### src/rtl/blast_word_window_if.sv
// Port bundle for the BLAST word window: query load, database stream in,
// per-position match vector out.
interface blast_word_window_if #(
  parameter int W     = 11,
  parameter int POS_W = 32
);
  logic             q_load;
  logic [2*W-1:0]   q_word;
  logic             db_valid;
  logic [1:0]       db_nt;
  logic             db_last;
  logic             db_ready;
  logic             m_valid;
  logic             m_ready;
  logic [W-1:0]     m_eq;
  logic [POS_W-1:0] m_pos;
  logic             m_last;

  modport master (
    output q_load, q_word, db_valid, db_nt, db_last, m_ready,
    input  db_ready, m_valid, m_eq, m_pos, m_last
  );

  modport slave (
    input  q_load, q_word, db_valid, db_nt, db_last, m_ready,
    output db_ready, m_valid, m_eq, m_pos, m_last
  );
endinterface

### src/rtl/blast_word_window.sv
// Sliding W-nucleotide window over the database stream, compared lane-by-lane
// against a latched query word; feeds the 11-input seed AND gate.
module blast_nt_cmp (
  input  logic [1:0] a,
  input  logic [1:0] b,
  output logic       eq
);
  assign eq = (a == b);
endmodule

module blast_word_window #(
  parameter int W     = 11,
  parameter int POS_W = 32
) (
  input  logic               clk,
  input  logic               rst,
  blast_word_window_if.slave bus
);
  typedef enum logic [1:0] {IDLE, FILL, RUN} state_t;

  typedef struct packed {
    logic [W-1:0]     eq;
    logic [POS_W-1:0] pos;
    logic             last;
  } mout_t;

  localparam logic [POS_W-1:0] LAST_FILL = POS_W'(W - 1);

  state_t                 state, state_nxt;
  logic [W-1:0][1:0]      win, win_nxt, qry;
  logic [POS_W-1:0]       cnt;
  logic [W-1:0]           eq_nxt;
  mout_t                  mout;
  logic                   m_valid, ready, acc, emit;

  assign ready   = (state != IDLE) && !bus.q_load && (!m_valid || bus.m_ready);
  assign acc     = bus.db_valid && ready;
  // Newest nucleotide enters at lane W-1; lane 0 is the oldest.
  assign win_nxt = {bus.db_nt, win[W-1:1]};
  // Once in RUN the count may wrap, but every accept still produces a window.
  assign emit    = acc && ((state == RUN) || (cnt == LAST_FILL));

  for (genvar i = 0; i < W; i++) begin : g_lane
    blast_nt_cmp u_cmp (.a(win_nxt[i]), .b(qry[i]), .eq(eq_nxt[i]));
  end

  always_comb begin
    state_nxt = state;
    if (bus.q_load)
      state_nxt = FILL;
    else if (acc) begin
      if (bus.db_last)
        state_nxt = FILL;
      else if ((state == FILL) && (cnt == LAST_FILL))
        state_nxt = RUN;
    end
  end

  always_ff @(posedge clk or posedge rst) begin
    if (rst) state <= IDLE;
    else     state <= state_nxt;
  end

  always_ff @(posedge clk or posedge rst) begin
    if (rst) begin
      qry     <= '0;
      win     <= '0;
      cnt     <= '0;
      m_valid <= 1'b0;
      mout    <= '0;
    end else if (bus.q_load) begin
      qry     <= bus.q_word;
      win     <= '0;
      cnt     <= '0;
      m_valid <= 1'b0;
    end else begin
      if (acc) begin
        win <= bus.db_last ? '0 : win_nxt;
        cnt <= bus.db_last ? '0 : cnt + 1'b1;
      end
      if (emit) begin
        mout.eq   <= eq_nxt;
        mout.pos  <= cnt - LAST_FILL;
        mout.last <= bus.db_last;
        m_valid   <= 1'b1;
      end else if (bus.m_ready) begin
        m_valid <= 1'b0;
      end
    end
  end

  assign bus.db_ready = ready;
  assign bus.m_valid  = m_valid;
  assign bus.m_eq     = mout.eq;
  assign bus.m_pos    = mout.pos;
  assign bus.m_last   = mout.last;
endmodule

### src/flat_wrapper.sv
// flat-port wrapper written by rule: the top's interface ports become plain ports
module blast_word_window_flat 
#(
  parameter int W     = 11,
  parameter int POS_W = 32
)
  (clk, rst, bus_q_load, bus_q_word, bus_db_valid, bus_db_nt, bus_db_last, bus_m_ready, bus_db_ready, bus_m_valid, bus_m_eq, bus_m_pos, bus_m_last);
  blast_word_window_if #(.W(W), .POS_W(POS_W)) bus_i ();
  input  logic clk;
  input  logic rst;
  input wire logic [$bits(bus_i.q_load)-1:0] bus_q_load;
  input wire logic [$bits(bus_i.q_word)-1:0] bus_q_word;
  input wire logic [$bits(bus_i.db_valid)-1:0] bus_db_valid;
  input wire logic [$bits(bus_i.db_nt)-1:0] bus_db_nt;
  input wire logic [$bits(bus_i.db_last)-1:0] bus_db_last;
  input wire logic [$bits(bus_i.m_ready)-1:0] bus_m_ready;
  output wire logic [$bits(bus_i.db_ready)-1:0] bus_db_ready;
  output wire logic [$bits(bus_i.m_valid)-1:0] bus_m_valid;
  output wire logic [$bits(bus_i.m_eq)-1:0] bus_m_eq;
  output wire logic [$bits(bus_i.m_pos)-1:0] bus_m_pos;
  output wire logic [$bits(bus_i.m_last)-1:0] bus_m_last;
  assign bus_i.q_load = bus_q_load;
  assign bus_i.q_word = bus_q_word;
  assign bus_i.db_valid = bus_db_valid;
  assign bus_i.db_nt = bus_db_nt;
  assign bus_i.db_last = bus_db_last;
  assign bus_i.m_ready = bus_m_ready;
  assign bus_db_ready = bus_i.db_ready;
  assign bus_m_valid = bus_i.m_valid;
  assign bus_m_eq = bus_i.m_eq;
  assign bus_m_pos = bus_i.m_pos;
  assign bus_m_last = bus_i.m_last;
  blast_word_window #(.W(W), .POS_W(POS_W)) u_core (.clk(clk), .rst(rst), .bus(bus_i));
endmodule
### config.mk
export PLATFORM = asap7
export DESIGN_NAME = blast_word_window_flat
export DESIGN_NICKNAME = d
export VERILOG_FILES = /design/src/rtl/blast_word_window_if.sv /design/src/rtl/blast_word_window.sv /design/src/flat_wrapper.sv
export SDC_FILE = /design/constraint.sdc
export NUM_CORES = 1
export LEC_CHECK = 0
export BUFFER_PORTS_ARGS = -buffer_cell BUFx4_ASAP7_75t_R
export CAP_MARGIN = 15
export CORE_UTILIZATION = 45
export CORNER = TC
export DETAILED_ROUTE_END_ITERATION = 10
export PLACE_DENSITY_LB_ADDON = 0.12
export SLEW_MARGIN = 10
export SYNTH_ARGS = -nofsm -noshare
export SYNTH_HDL_FRONTEND = slang
export SYNTH_SLANG_ARGS = --single-unit
### constraint.sdc
# times in ps, capacitances in fF
create_clock -name clk -period 805 [get_ports clk]
set_input_delay 40.25 -clock clk [delete_from_list [all_inputs] [get_ports clk]]
set_output_delay 40.25 -clock clk [all_outputs]
set_load 1 [all_outputs]
==> results of run 1 <==
worst max-delay path, delay by kind of cell (launching register included):
| family | cells | cell delay (ps) |
|---|---|---|
| compound gates | 2 | 54 |
| flops | 1 | 91 |
| simple gates | 4 | 264 |
final cells by class:
class / count / area, µm² / share of cell area
well taps: 104 / 3.033 / 0.02669
clock inverters: 10 / 0.8019 / 0.007057
multi-input cells: 366 / 39.93 / 0.3514
tie cells: 121 / 5.293 / 0.04657
flip-flops and latches: 121 / 45.87 / 0.4036
clock buffers: 22 / 4.170 / 0.03669
repair buffers: 126 / 11.91 / 0.1048
inverters: 59 / 2.624 / 0.02309
power groups by stage:
stage / Clock (mW) / Sequential (mW) / Combinational (mW)
after floorplan: 0 / 0.115 / 0.0219
after global placement: 0 / 0.116 / 0.0273
after detailed placement: 0 / 0.116 / 0.0275
after CTS: 0.189 / 0.113 / 0.0298
after global routing: 0.195 / 0.113 / 0.0342
final: 0.187 / 0.113 / 0.0323
logic make-up after synthesis:
| family | Yosys count | share of synthesized area |
|---|---|---|
| simple gates | 179 | 0.1807 |
| compound gates | 130 | 0.1532 |
| flops | 121 | 0.4975 |
| buf+inv | 104 | 0.06894 |
| xor+xnor | 57 | 0.09915 |
| other cells | 1 | 0.0004744 |
sequential cells by signal, summed over array words and instances (netlist names):
register and count:
u_core.bus.m_eq 11, u_core.bus.m_pos 32, u_core.bus.m_valid 1, u_core.win 20, u_core.state 2, u_core.qry 22, u_core.cnt 32, u_core.bus.m_last 1
per-layer routing:
| layer | part of all wire | vias to the layer above |
|---|---|---|
| M1 | - | 2287 |
| M2 | 0.40 | 3468 |
| M3 | 0.50 | 250 |
| M4 | 0.068 | 47 |
| M5 | 0.028 | 0 |
| M6 | 0 | 0 |
| M7 | 0 | - |
through the flow:
step,worst slack [ps],util,power (mW),cell area (µm²),hold slack [ps]
final,369.8,0.5677,0.3323,113.6,5.768
after global routing,357.1,0.5677,0.3428,113.6,0.05099
after CTS,371.0,0.5576,0.3323,111.6,0.3565
after detailed placement,347.6,0.5229,0.1433,104.7,61.37
after global placement,352.8,0.5229,0.1430,104.7,60.59
after floorplan,440.0,-,0.1373,97.45,44.53
layout by cell type (no fill, tap or decap), types with 6 or more instances in the layout:
cell / count
OR3x1: 14
BUFx4: 76
INVx1: 57
OAI21x1: 15
OA211x2: 9
XNOR2x2: 48
OA21x2: 33
AND5x1: 7
AO21x1: 44
DFFASRHQNx1: 121
AND3x1: 34
OR4x1: 10
INVx3: 6
XOR2x2: 9
BUFx2: 47
AND4x1: 10
OAI22x1: 21
AND2x2: 49
BUFx10: 17
NAND2x1: 32
OR2x2: 11
TIEHIx1: 121
how the worst max path moves through the flow:
stage / startpoint / to
3_5_place_dp: bus_q_load / u_core.cnt[25]$_DFFE_PP0P_
6_report: u_core.cnt[5]$_DFFE_PP0P_ / u_core.cnt[23]$_DFFE_PP0P_
2_1_floorplan: rst / u_core.bus.m_eq[0]$_DFFE_PP0P_
3_3_place_gp: bus_q_load / u_core.cnt[25]$_DFFE_PP0P_
5_1_grt: u_core.cnt[9]$_DFFE_PP0P_ / u_core.bus.m_eq[7]$_DFFE_PP0P_
4_1_cts: u_core.cnt[9]$_DFFE_PP0P_ / u_core.bus.m_eq[9]$_DFFE_PP0P_
==> reports/metrics.yaml, run 1 <==
worstHoldPathCells: 3
finalHoldViolations: 0
synth_area_per_cell_um2: 0.1558
rsz0062_at_grt: "false"
insertion_delay_ps: 83
r2r_cells: 6
m4_usage: 0.02549
arrival_ps: 497
yosysSeqAreaShare: 0.4975
min_period_ps: 435.2
max_stage_delay_ps: 91
detail_route.drc_violations: 0
setup_viol: 0
gp_congestion: 0.5348
start_kind: "flop"
cts_root_buffer: "BUFx4"
m3_usage: 0.1557
use_m2: 0.1798
status: "completed"
required_ps: 867
ant_nets: 0
gr-total-overflow: 0
clockBufferDepth: 2
r2r_end: "u_core.cnt[23]$_DFFE_PP0P_"
grtUsageTotal: 0.07848
clockPowerShare: 0.562
wl_um: 1672
setup-tns-final_ps: 0
intPower_mw: 0.2361
power_leakage_nw: 94.97
fin_crit_sh: 0.5407
ctsHoldBuffers: 27
cts_resized: 0
p_per_area_nw_per_um2: 2924
grt.busiest_layer: "M2"
cts_buffers: 17
synth-async-reset-ratio: 1.000
route.m4.wl_um: 114
core_um2: 200.2
endpoint_kind: "flop"
yosysWarnings: 1
grt_pass1_vias: 5643
seq_power_share: 0.341
design.die.area_um2: 266.1
criticalPathCategory: "flop to flop"
r2r_start: "u_core.cnt[5]$_DFFE_PP0P_"
grt_max_degree: 79
dr_wl_m3_um: 841
nFillCells: 1032
power_switching_mw: 0.09612
dp_hpwl_um: 1138
netSwitchingFraction: 0.2892
cts_tree: "done"
first_pass_iters: 4
synthesis.area_um2: 92.20
cts_sinks: 121
area_delta_synth_final_pct: 23.25
tightest_slew_ps: 228.5
worstPathMaxFanout: 17
cpMostUsedCell: "OR4x1"
die_w_um: 16.31
synth_area_leader_cell: "DFFASRHQNx1"
initial_core_util: 0.4607
place_inst: 849
h-tree-depth: 4
first_iter_violations: 119
max-cap-violations: 0
ys_top_cells_by_area: "DFFASRHQNx1, XNOR2x2, AND2x2"
worstHoldPathType: "input pin to flop"
ir_drop_mv: 1.225
ioPinCount: 76
ys_ff_latch: 121
r2r_slack_ps: 370
ys_top_cells_by_count: "DFFASRHQNx1, INVx1, AND2x2"
stdcell_count: 929
synth_cells: 592
synth_flop_cell: "DFFASRHQNx1"
viasPerCell: 6.515
path_cells: "OR4x1 > OR5x1 > OR3x1 > OR4x1 > OAI21x1 > OA211x2"
power_frac_comb: 0.097
worstHoldStart: "bus_q_word[18]"
wl_m2_um: 669
fmax_mhz: 2298
yosysMostFrequentCell: "DFFASRHQNx1"
grt_first_pass_wirelength_um: 2723
num_vias: 6052
slowest_stage: "DFFASRHQNx1"
postCtsSetupBuffers: 0
yosysUniqueCellTypes: 30
slew_headroom: 0.2858
rows: 52
clkTransAtPathRegs_ps: 14
die_h_um: 16.31
io_buffers: 75
diodes: 0
finalClockSkew_ps: 5.398
num-nets-final: 842
maxSlewViolCount: 0
synth_top_area_frac: 0.4975
wl_per_cell_um: 1.800
min_to: "u_core.qry[18]$_DFFE_PP0P_"
drive_gt1_frac: 0.3927
(Power assumes the default switching activity.)
==> run 2, diff against run 1 <==
ABC_AREA = 1   (was not set)
clock period = 350 ps   (was 805 ps; I/O delays follow)
==> run 2 against run 1 <==
Power increased by 150%. Synthesized area increased by 17%. Synthesized cell count increased by 31%. Critical path type unchanged. Largest cell class is now multi-input combinational cells.
==> reports/metrics.yaml, run 2 <==
worstPathMaxFanout: 21  # was 17
rsz0062_at_grt: "false"  # unchanged
max-cap-violations: 0  # unchanged
yosysUniqueCellTypes: 32  # was 30
synth_flop_cell: "DFFASRHQNx1"  # unchanged
status: "completed"  # unchanged
required_ps: 430  # was 867 ps
num-nets-final: 1089  # was 842
synth_area_per_cell_um2: 0.1392  # was 0.1558 µm²
insertion_delay_ps: 85  # was 83 ps
setup-tns-final_ps: 0  # unchanged
yosysSeqAreaShare: 0.4251  # was 0.4975
place_inst: 1072  # was 849
most-common-layout-cells: "DFFASRHQNx1, TIEHIx1, INVx1"  # was DFFASRHQNx1, TIEHIx1, BUFx4
grt_pass1_vias: 7078  # was 5643
fin_crit_sh: 0.9489  # was 0.5407
yosysWarnings: 1  # unchanged
core_um2: 237.7  # was 200.2 µm²
hold-worst-slack_ps: 2.708  # was 5.768 ps
num_vias: 7620  # was 6052
design.die.area_um2: 305.7  # was 266.1 µm²
p_per_area_nw_per_um2: 6020  # was 2924 nW/µm²
ys_ff_latch: 121  # unchanged
slew_headroom: 0.5249  # was 0.2858
tightest_slew_ps: 152.0  # was 228.5 ps
rows: 57  # was 52
cts_resized: 0  # unchanged
ant_nets: 0  # unchanged
grtUsageTotal: 0.09370  # was 0.07848
first_pass_iters: 3  # was 4
clockBufferDepth: 2  # unchanged
synthesis.area_um2: 107.9  # was 92.20 µm²
viasPerCell: 6.425  # was 6.515
first_iter_violations: 102  # was 119
cts_root_buffer: "BUFx4"  # unchanged
ys_top_cells_by_area: "DFFASRHQNx1, OAI21x1, NOR2x1"  # was DFFASRHQNx1, XNOR2x2, AND2x2
grt_max_degree: 50  # was 79
gp_congestion: 0.5888  # was 0.5348
synth_cells: 775  # was 592
ioPinCount: 76  # unchanged
fmax_mhz: 3011  # was 2298 MHz
ys_top_cells_by_count: "DFFASRHQNx1, INVx1, NOR2x1"  # was DFFASRHQNx1, INVx1, AND2x2
drive_gt1_frac: 0.2966  # was 0.3927
min_period_ps: 332.1  # was 435.2 ps
grt_first_pass_wirelength_um: 3639  # was 2723 µm
die_h_um: 17.49  # was 16.31 µm
detail_route.drc_violations: 0  # unchanged
clkTransAtPathRegs_ps: 16  # was 14 ps
area_delta_synth_final_pct: 25.70  # was 23.25%
arrival_ps: 412  # was 497 ps
finalClockSkew_ps: 5.296  # was 5.398 ps
yosysMostFrequentCell: "DFFASRHQNx1"  # unchanged
h-tree-depth: 4  # unchanged
setup_viol: 0  # unchanged
finalHoldViolations: 0  # unchanged
endpoint_kind: "flop"  # unchanged
ctsHoldBuffers: 82  # was 27
die_w_um: 17.49  # was 16.31 µm
cts_tree: "done"  # unchanged
cts_sinks: 121  # unchanged
worstHoldPathType: "input pin to flop"  # unchanged
wl_um: 2249  # was 1672 µm
synth_top_area_frac: 0.4251  # was 0.4975
postCtsSetupBuffers: 0  # unchanged
synth_area_leader_cell: "DFFASRHQNx1"  # unchanged
start_kind: "flop"  # unchanged
dp_hpwl_um: 1711  # was 1138 µm
gr-total-overflow: 0  # unchanged
maxSlewViolCount: 0  # unchanged
synth-async-reset-ratio: 1.000  # unchanged
wl_per_cell_um: 1.896  # was 1.800 µm
initial_core_util: 0.4540  # was 0.4607
stdcell_count: 1186  # was 929
criticalPathCategory: "flop to flop"  # unchanged
utilization: 0.5707  # was 0.5677
power_leakage_nw: 113.0  # was 94.97 nW
diodes: 0  # unchanged
cts_buffers: 17  # unchanged
ir_drop_mv: 2.924  # was 1.225 mV
io_buffers: 75  # unchanged
==> run 2: cells by family after synthesis <==
logic type	after synthesis	synth area share
xor+xnor	46	0.06837
buf+inv	156	0.07891
simple gates	283	0.2533
compound gates	168	0.1739
flops	121	0.4251
other cells	1	0.0004054
==> run 2: cell type report <==
type / instances / area, µm²
Sequential cell: 121 / 45.87
Tap cell: 114 / 3.324
Fill cell: 1327 / 102.0
Timing Repair Buffer: 193 / 17.01
Tie cell: 121 / 5.293
Clock inverter: 13 / 2.187
Multi-Input combinational cell: 497 / 53.48
Clock buffer: 19 / 3.645
Inverter: 108 / 4.826
==> run 2: path summary, 6_finish.rpt <==
path / to / from / cells after the start / slack [ps]
worst max register to register: u_core.bus.m_last$_DFFE_PP0P_ / u_core.cnt[0]$_DFFE_PP0P_ / 11 / 18
max in group asynchronous: u_core.cnt[3]$_DFFE_PP0P_ / rst / 5 / 223
min in group asynchronous: u_core.bus.m_eq[5]$_DFFE_PP0P_ / rst / 4 / 5
worst min-delay path: u_core.bus.m_valid$_DFFE_PP0P_ / bus_m_ready / 5 / 3
worst max-delay path: u_core.bus.m_last$_DFFE_PP0P_ / u_core.cnt[0]$_DFFE_PP0P_ / 11 / 18
worst min register to register: u_core.bus.m_pos[15]$_DFFE_PP0P_ / u_core.bus.m_pos[15]$_DFFE_PP0P_ / 1 / 56
==> run 2: worst max-delay path, stage by stage (launching register included) <==
cell	delay, ps
DFFASRHQNx1	74
INVx1	29
NOR2x1	20
AND2x2	29
NAND2x1	15
NOR2x1	15
AOI21x1	26
NOR2x2	25
BUFx6f	31
NAND2x1	18
BUFx2	22
OAI21x1	10
==> run 2: metal layers <==
layer | vias up | track usage | wire (µm)
M1 | 2927 | - | -
M2 | 4299 | 0.2350 | 950
M3 | 340 | 0.1818 | 1090
M4 | 54 | 0.02447 | 166
M5 | 0 | 0.01853 | 41
M6 | 0 | 0 | 0
M7 | - | 0 | 0
==> run 2: stage by stage <==
step           power [mW]  area, µm²  setup slack [ps]
5_1_grt            0.8406      135.6             2.182
3_3_place_gp       0.3629      123.8             29.52
6_report           0.8165      135.6             17.88
2_1_floorplan      0.3448      113.2             7.786
4_1_cts            0.8209      135.6             23.00
3_5_place_dp       0.3631      123.8             27.16
==> run 2: power by group <==
group	leakage, nW	internal (mW)	switching [mW]	total, mW
combinational	86.9	0.0443	0.0538	0.0981
clock	7.07	0.237	0.204	0.441
sequential	19.0	0.269	0.00778	0.277
total	113	0.551	0.266	0.817
==> run 3, diff against run 2 <==
GPL_ROUTABILITY_DRIVEN = 0   (was not set)
SKIP_LAST_GASP = 1   (was not set)
SYNTH_HIERARCHICAL = 1   (was not set)
SYNTH_MINIMUM_KEEP_SIZE = 0   (was not set)
==> run 3 against run 2 <==
Utilization is essentially flat. Hold slack improved by 2.4 ps. Sequential share of layout area shrank 0.11 points. Clock power down 2%. Critical path depth is 3 lower. Global-route usage decreased by 0.49 points. Clock skew increased by 2.0 ps. Critical path type unchanged. Fmax increased by 0.53%. Sequential cell count is the same. Sequential power grew 9.4%. Cell count is 1.9% higher. Power increased by 8.3%.
==> reports/metrics.yaml, run 3 <==
cts_buffers: 17  # unchanged
path_cells: "AOI21x1 > NOR2x1 > INVx1 > NOR2x1 > NAND2x1 > NOR2x1 > XOR2x2 > AOI21x1"  # was INVx1 > NOR2x1 > AND2x2 > NAND2x1 > NOR2x1 > AOI21x1 > NOR2x2 > BUFx6f > NAND2x1 > BUFx2 > OAI21x1
synth_flop_cell: "DFFASRHQNx1"  # unchanged
synth_area_per_cell_um2: 0.1382  # was 0.1392 µm²
num_vias: 7353  # was 7620
io_buffers: 75  # unchanged
cts_sinks: 121  # unchanged
seq_power_share: 0.343  # was 0.339
initial_core_util: 0.4555  # was 0.4540
power_leakage_nw: 108.6  # was 113.0 nW
path_buf_inv: 1  # was 3
hold-worst-slack_ps: 5.151  # was 2.708 ps
ctsHoldBuffers: 83  # was 82
detail_route.drc_violations: 0  # unchanged
layout_setup_ws_ps: 19.64  # was 17.88 ps
insertion_delay_ps: 86  # was 85 ps
clockPowerShare: 0.491  # was 0.540
yosysUniqueCellTypes: 31  # was 32
max-cap-violations: 0  # unchanged
setup_viol: 0  # unchanged
yosysWarnings: 44  # was 1
place_ws_ps: 21.09  # was 27.16 ps
grtUsageTotal: 0.08879  # was 0.09370
cts_tree: "done"  # unchanged
maxSlewViolCount: 0  # unchanged
endpoint_kind: "flop"  # unchanged
min_period_ps: 330.4  # was 332.1 ps
ir_drop_mv: 3.431  # was 2.924 mV
drive_gt1_frac: 0.3071  # was 0.2966
utilization: 0.5705  # was 0.5707
arrival_ps: 394  # was 412 ps
wl_per_cell_um: 1.764  # was 1.896 µm
wl_m2_um: 936  # was 950 µm
tightest_slew_ps: 136.8  # was 152.0 ps
rsz0062_at_grt: "false"  # unchanged
wl_um: 2131  # was 2249 µm
h-tree-depth: 4  # unchanged
criticalPathCategory: "flop to flop"  # unchanged
rows: 57  # unchanged
power_switching_mw: 0.2916  # was 0.2657 mW
ioPinCount: 76  # unchanged
ys_ff_latch: 121  # unchanged
worstHoldPathType: "input pin to flop"  # unchanged
cpMostUsedCell: "NOR2x1"
cts_resized: 0  # unchanged
fin_crit_sh: 0.9439  # was 0.9489
yosysMostFrequentCell: "INVx1"  # was DFFASRHQNx1
status: "completed"  # unchanged
synth_top_area_frac: 0.4222  # was 0.4251
die_h_um: 17.54  # was 17.49 µm
area_delta_synth_final_pct: 25.24  # was 25.70%
crit_family: "simple AND/OR/NAND/NOR gates"  # unchanged
grt_first_pass_wirelength_um: 3469  # was 3639 µm
viasPerCell: 6.087  # was 6.425
cts_root_buffer: "BUFx4"  # unchanged
ys_top_cells_by_count: "INVx1, DFFASRHQNx1, NOR2x1"  # was DFFASRHQNx1, INVx1, NOR2x1
setup-tns-final_ps: 0  # unchanged
ant_nets: 0  # unchanged
final_common_cell: "INVx1"
finalHoldViolations: 0  # unchanged
netSwitchingFraction: 0.3298  # was 0.3254
fmax_mhz: 3027  # was 3011 MHz
first_pass_iters: 3  # unchanged
yosysSeqAreaShare: 0.4222  # was 0.4251
r2r_start: "u_core/cnt[1]$_DFFE_PP0P_"  # was u_core.cnt[0]$_DFFE_PP0P_
grt_max_degree: 57  # was 50
worstHoldStart: "bus_m_ready"  # unchanged
synth_cells: 786  # was 775
postCtsSetupBuffers: 0  # unchanged
clockBufferDepth: 2  # unchanged
startpoint: "u_core/cnt[1]$_DFFE_PP0P_"  # was u_core.cnt[0]$_DFFE_PP0P_
most-common-layout-cells: "INVx1, DFFASRHQNx1, TIEHIx1"  # was DFFASRHQNx1, TIEHIx1, INVx1
max_stage_delay_ps: 91  # was 74 ps
gr-total-overflow: 0  # unchanged
worstPathMaxFanout: 7  # was 21
synth-async-reset-ratio: 1.000  # unchanged
slew_headroom: 0.5727  # was 0.5249
power_frac_comb: 0.166  # was 0.120
ys_top_cells_by_area: "DFFASRHQNx1, NOR2x1, NAND2x1"  # was DFFASRHQNx1, OAI21x1, NOR2x1
start_kind: "flop"  # unchanged
core_um2: 238.5  # was 237.7 µm²
intPower_mw: 0.5924  # was 0.5507 mW
dp_hpwl_um: 1582  # was 1711 µm
route.m4.wl_um: 161  # was 166 µm
required_ps: 414  # was 430 ps
diodes: 0  # unchanged
grt_pass1_vias: 6751  # was 7078
finalClockSkew_ps: 7.301  # was 5.296 ps
clkTransAtPathRegs_ps: 15  # was 16 ps
synth_area_leader_cell: "DFFASRHQNx1"  # unchanged
num-nets-final: 1111  # was 1089
design.die.area_um2: 307.5  # was 305.7 µm²
first_iter_violations: 80  # was 102
dr_wl_m3_um: 982  # was 1090 µm
synthesis.area_um2: 108.6  # was 107.9 µm²
p_per_area_nw_per_um2: 6498  # was 6020 nW/µm²
slowest_stage: "DFFASRHQNx1"  # unchanged
die_w_um: 17.54  # was 17.49 µm
power_mw: 0.8841  # was 0.8165 mW
## run 3: cell types whose count changed after synthesis, sizes merged, moves of 2 or more
| cell | delta |
|---|---|
| AND2 | -2 |
| AND3 | +13 |
| AND4 | -7 |
| AOI21 | +11 |
| BUF | -7 |
| INV | +27 |
| NOR2 | +27 |
| NOR3 | -6 |
| OA21 | -4 |
| OA211 | -2 |
| OAI21 | -33 |
| OR4 | -6 |
| XNOR2 | -21 |
| XOR2 | +24 |
## run 3: path summary, 6_finish.rpt
check / endpoint / slack [ps] / cells past startpoint
min: u_core/bus.m_valid$_DFFE_PP0P_ / 5 / 5
min in group asynchronous: u_core/bus.m_pos[23]$_DFFE_PP0P_ / 8 / 6
max in group asynchronous: u_core/bus.m_pos[13]$_DFFE_PP0P_ / 247 / 7
min reg2reg: u_core/bus.m_pos[14]$_DFFE_PP0P_ / 56 / 1
max reg2reg: u_core/bus.m_pos[23]$_DFFE_PP0P_ / 20 / 8
max: u_core/bus.m_pos[23]$_DFFE_PP0P_ / 20 / 8
## run 3: kinds of logic (layout without fill, tap and decap cells)
logic type	count (synthesis)	in the layout	synth area share
simple gates	300	300	0.2722
buf+inv	176	364	0.09314
compound gates	139	139	0.1397
flops	121	121	0.4222
xor+xnor	49	49	0.07234
other cells	1	121	0.0004026
## run 3: per-stage QoR
step / instance area (µm²) / cells
after floorplan: 113.9 / 906
after global placement: 124.4 / 1093
after detailed placement: 124.4 / 1093
after CTS: 136.1 / 1208
after global routing: 136.1 / 1208
final: 136.1 / 1208
## run 3: power by group through the flow
stage | Combinational, mW | Clock [mW] | Sequential (mW)
floorplan | 0.102 | 0 | 0.306
global placement | 0.129 | 0 | 0.309
detailed placement | 0.129 | 0 | 0.310
CTS | 0.147 | 0.440 | 0.303
global route | 0.156 | 0.454 | 0.304
finish | 0.147 | 0.434 | 0.303
## run 3: per-layer routing
| layer | GRT usage | vias up | share of wire |
|---|---|---|---|
| M7 | 0 | - | 0 |
| M6 | 0 | 0 | 0 |
| M5 | 0.02111 | 0 | 0.023 |
| M4 | 0.02309 | 54 | 0.076 |
| M3 | 0.1625 | 305 | 0.46 |
| M2 | 0.2318 | 4089 | 0.44 |
| M1 | - | 2905 | - |
## run 3: cell type report
| class | instances | area (µm²) |
|---|---|---|
| timing repair buffer | 197 | 17.41 |
| tie | 121 | 5.293 |
| inverter | 135 | 5.992 |
| fill | 1313 | 102.5 |
| clock inverter | 14 | 2.027 |
| clock buffer | 18 | 3.543 |
| multi-input combinational | 488 | 52.60 |
| sequential | 121 | 45.87 |
| tap | 114 | 3.324 |
## run 3: tightest hold or removal path, cell delays in order
cell	delay, ps
BUFx2	13
BUFx4	22
BUFx2	17
OR2x2	23
OAI21x1	11
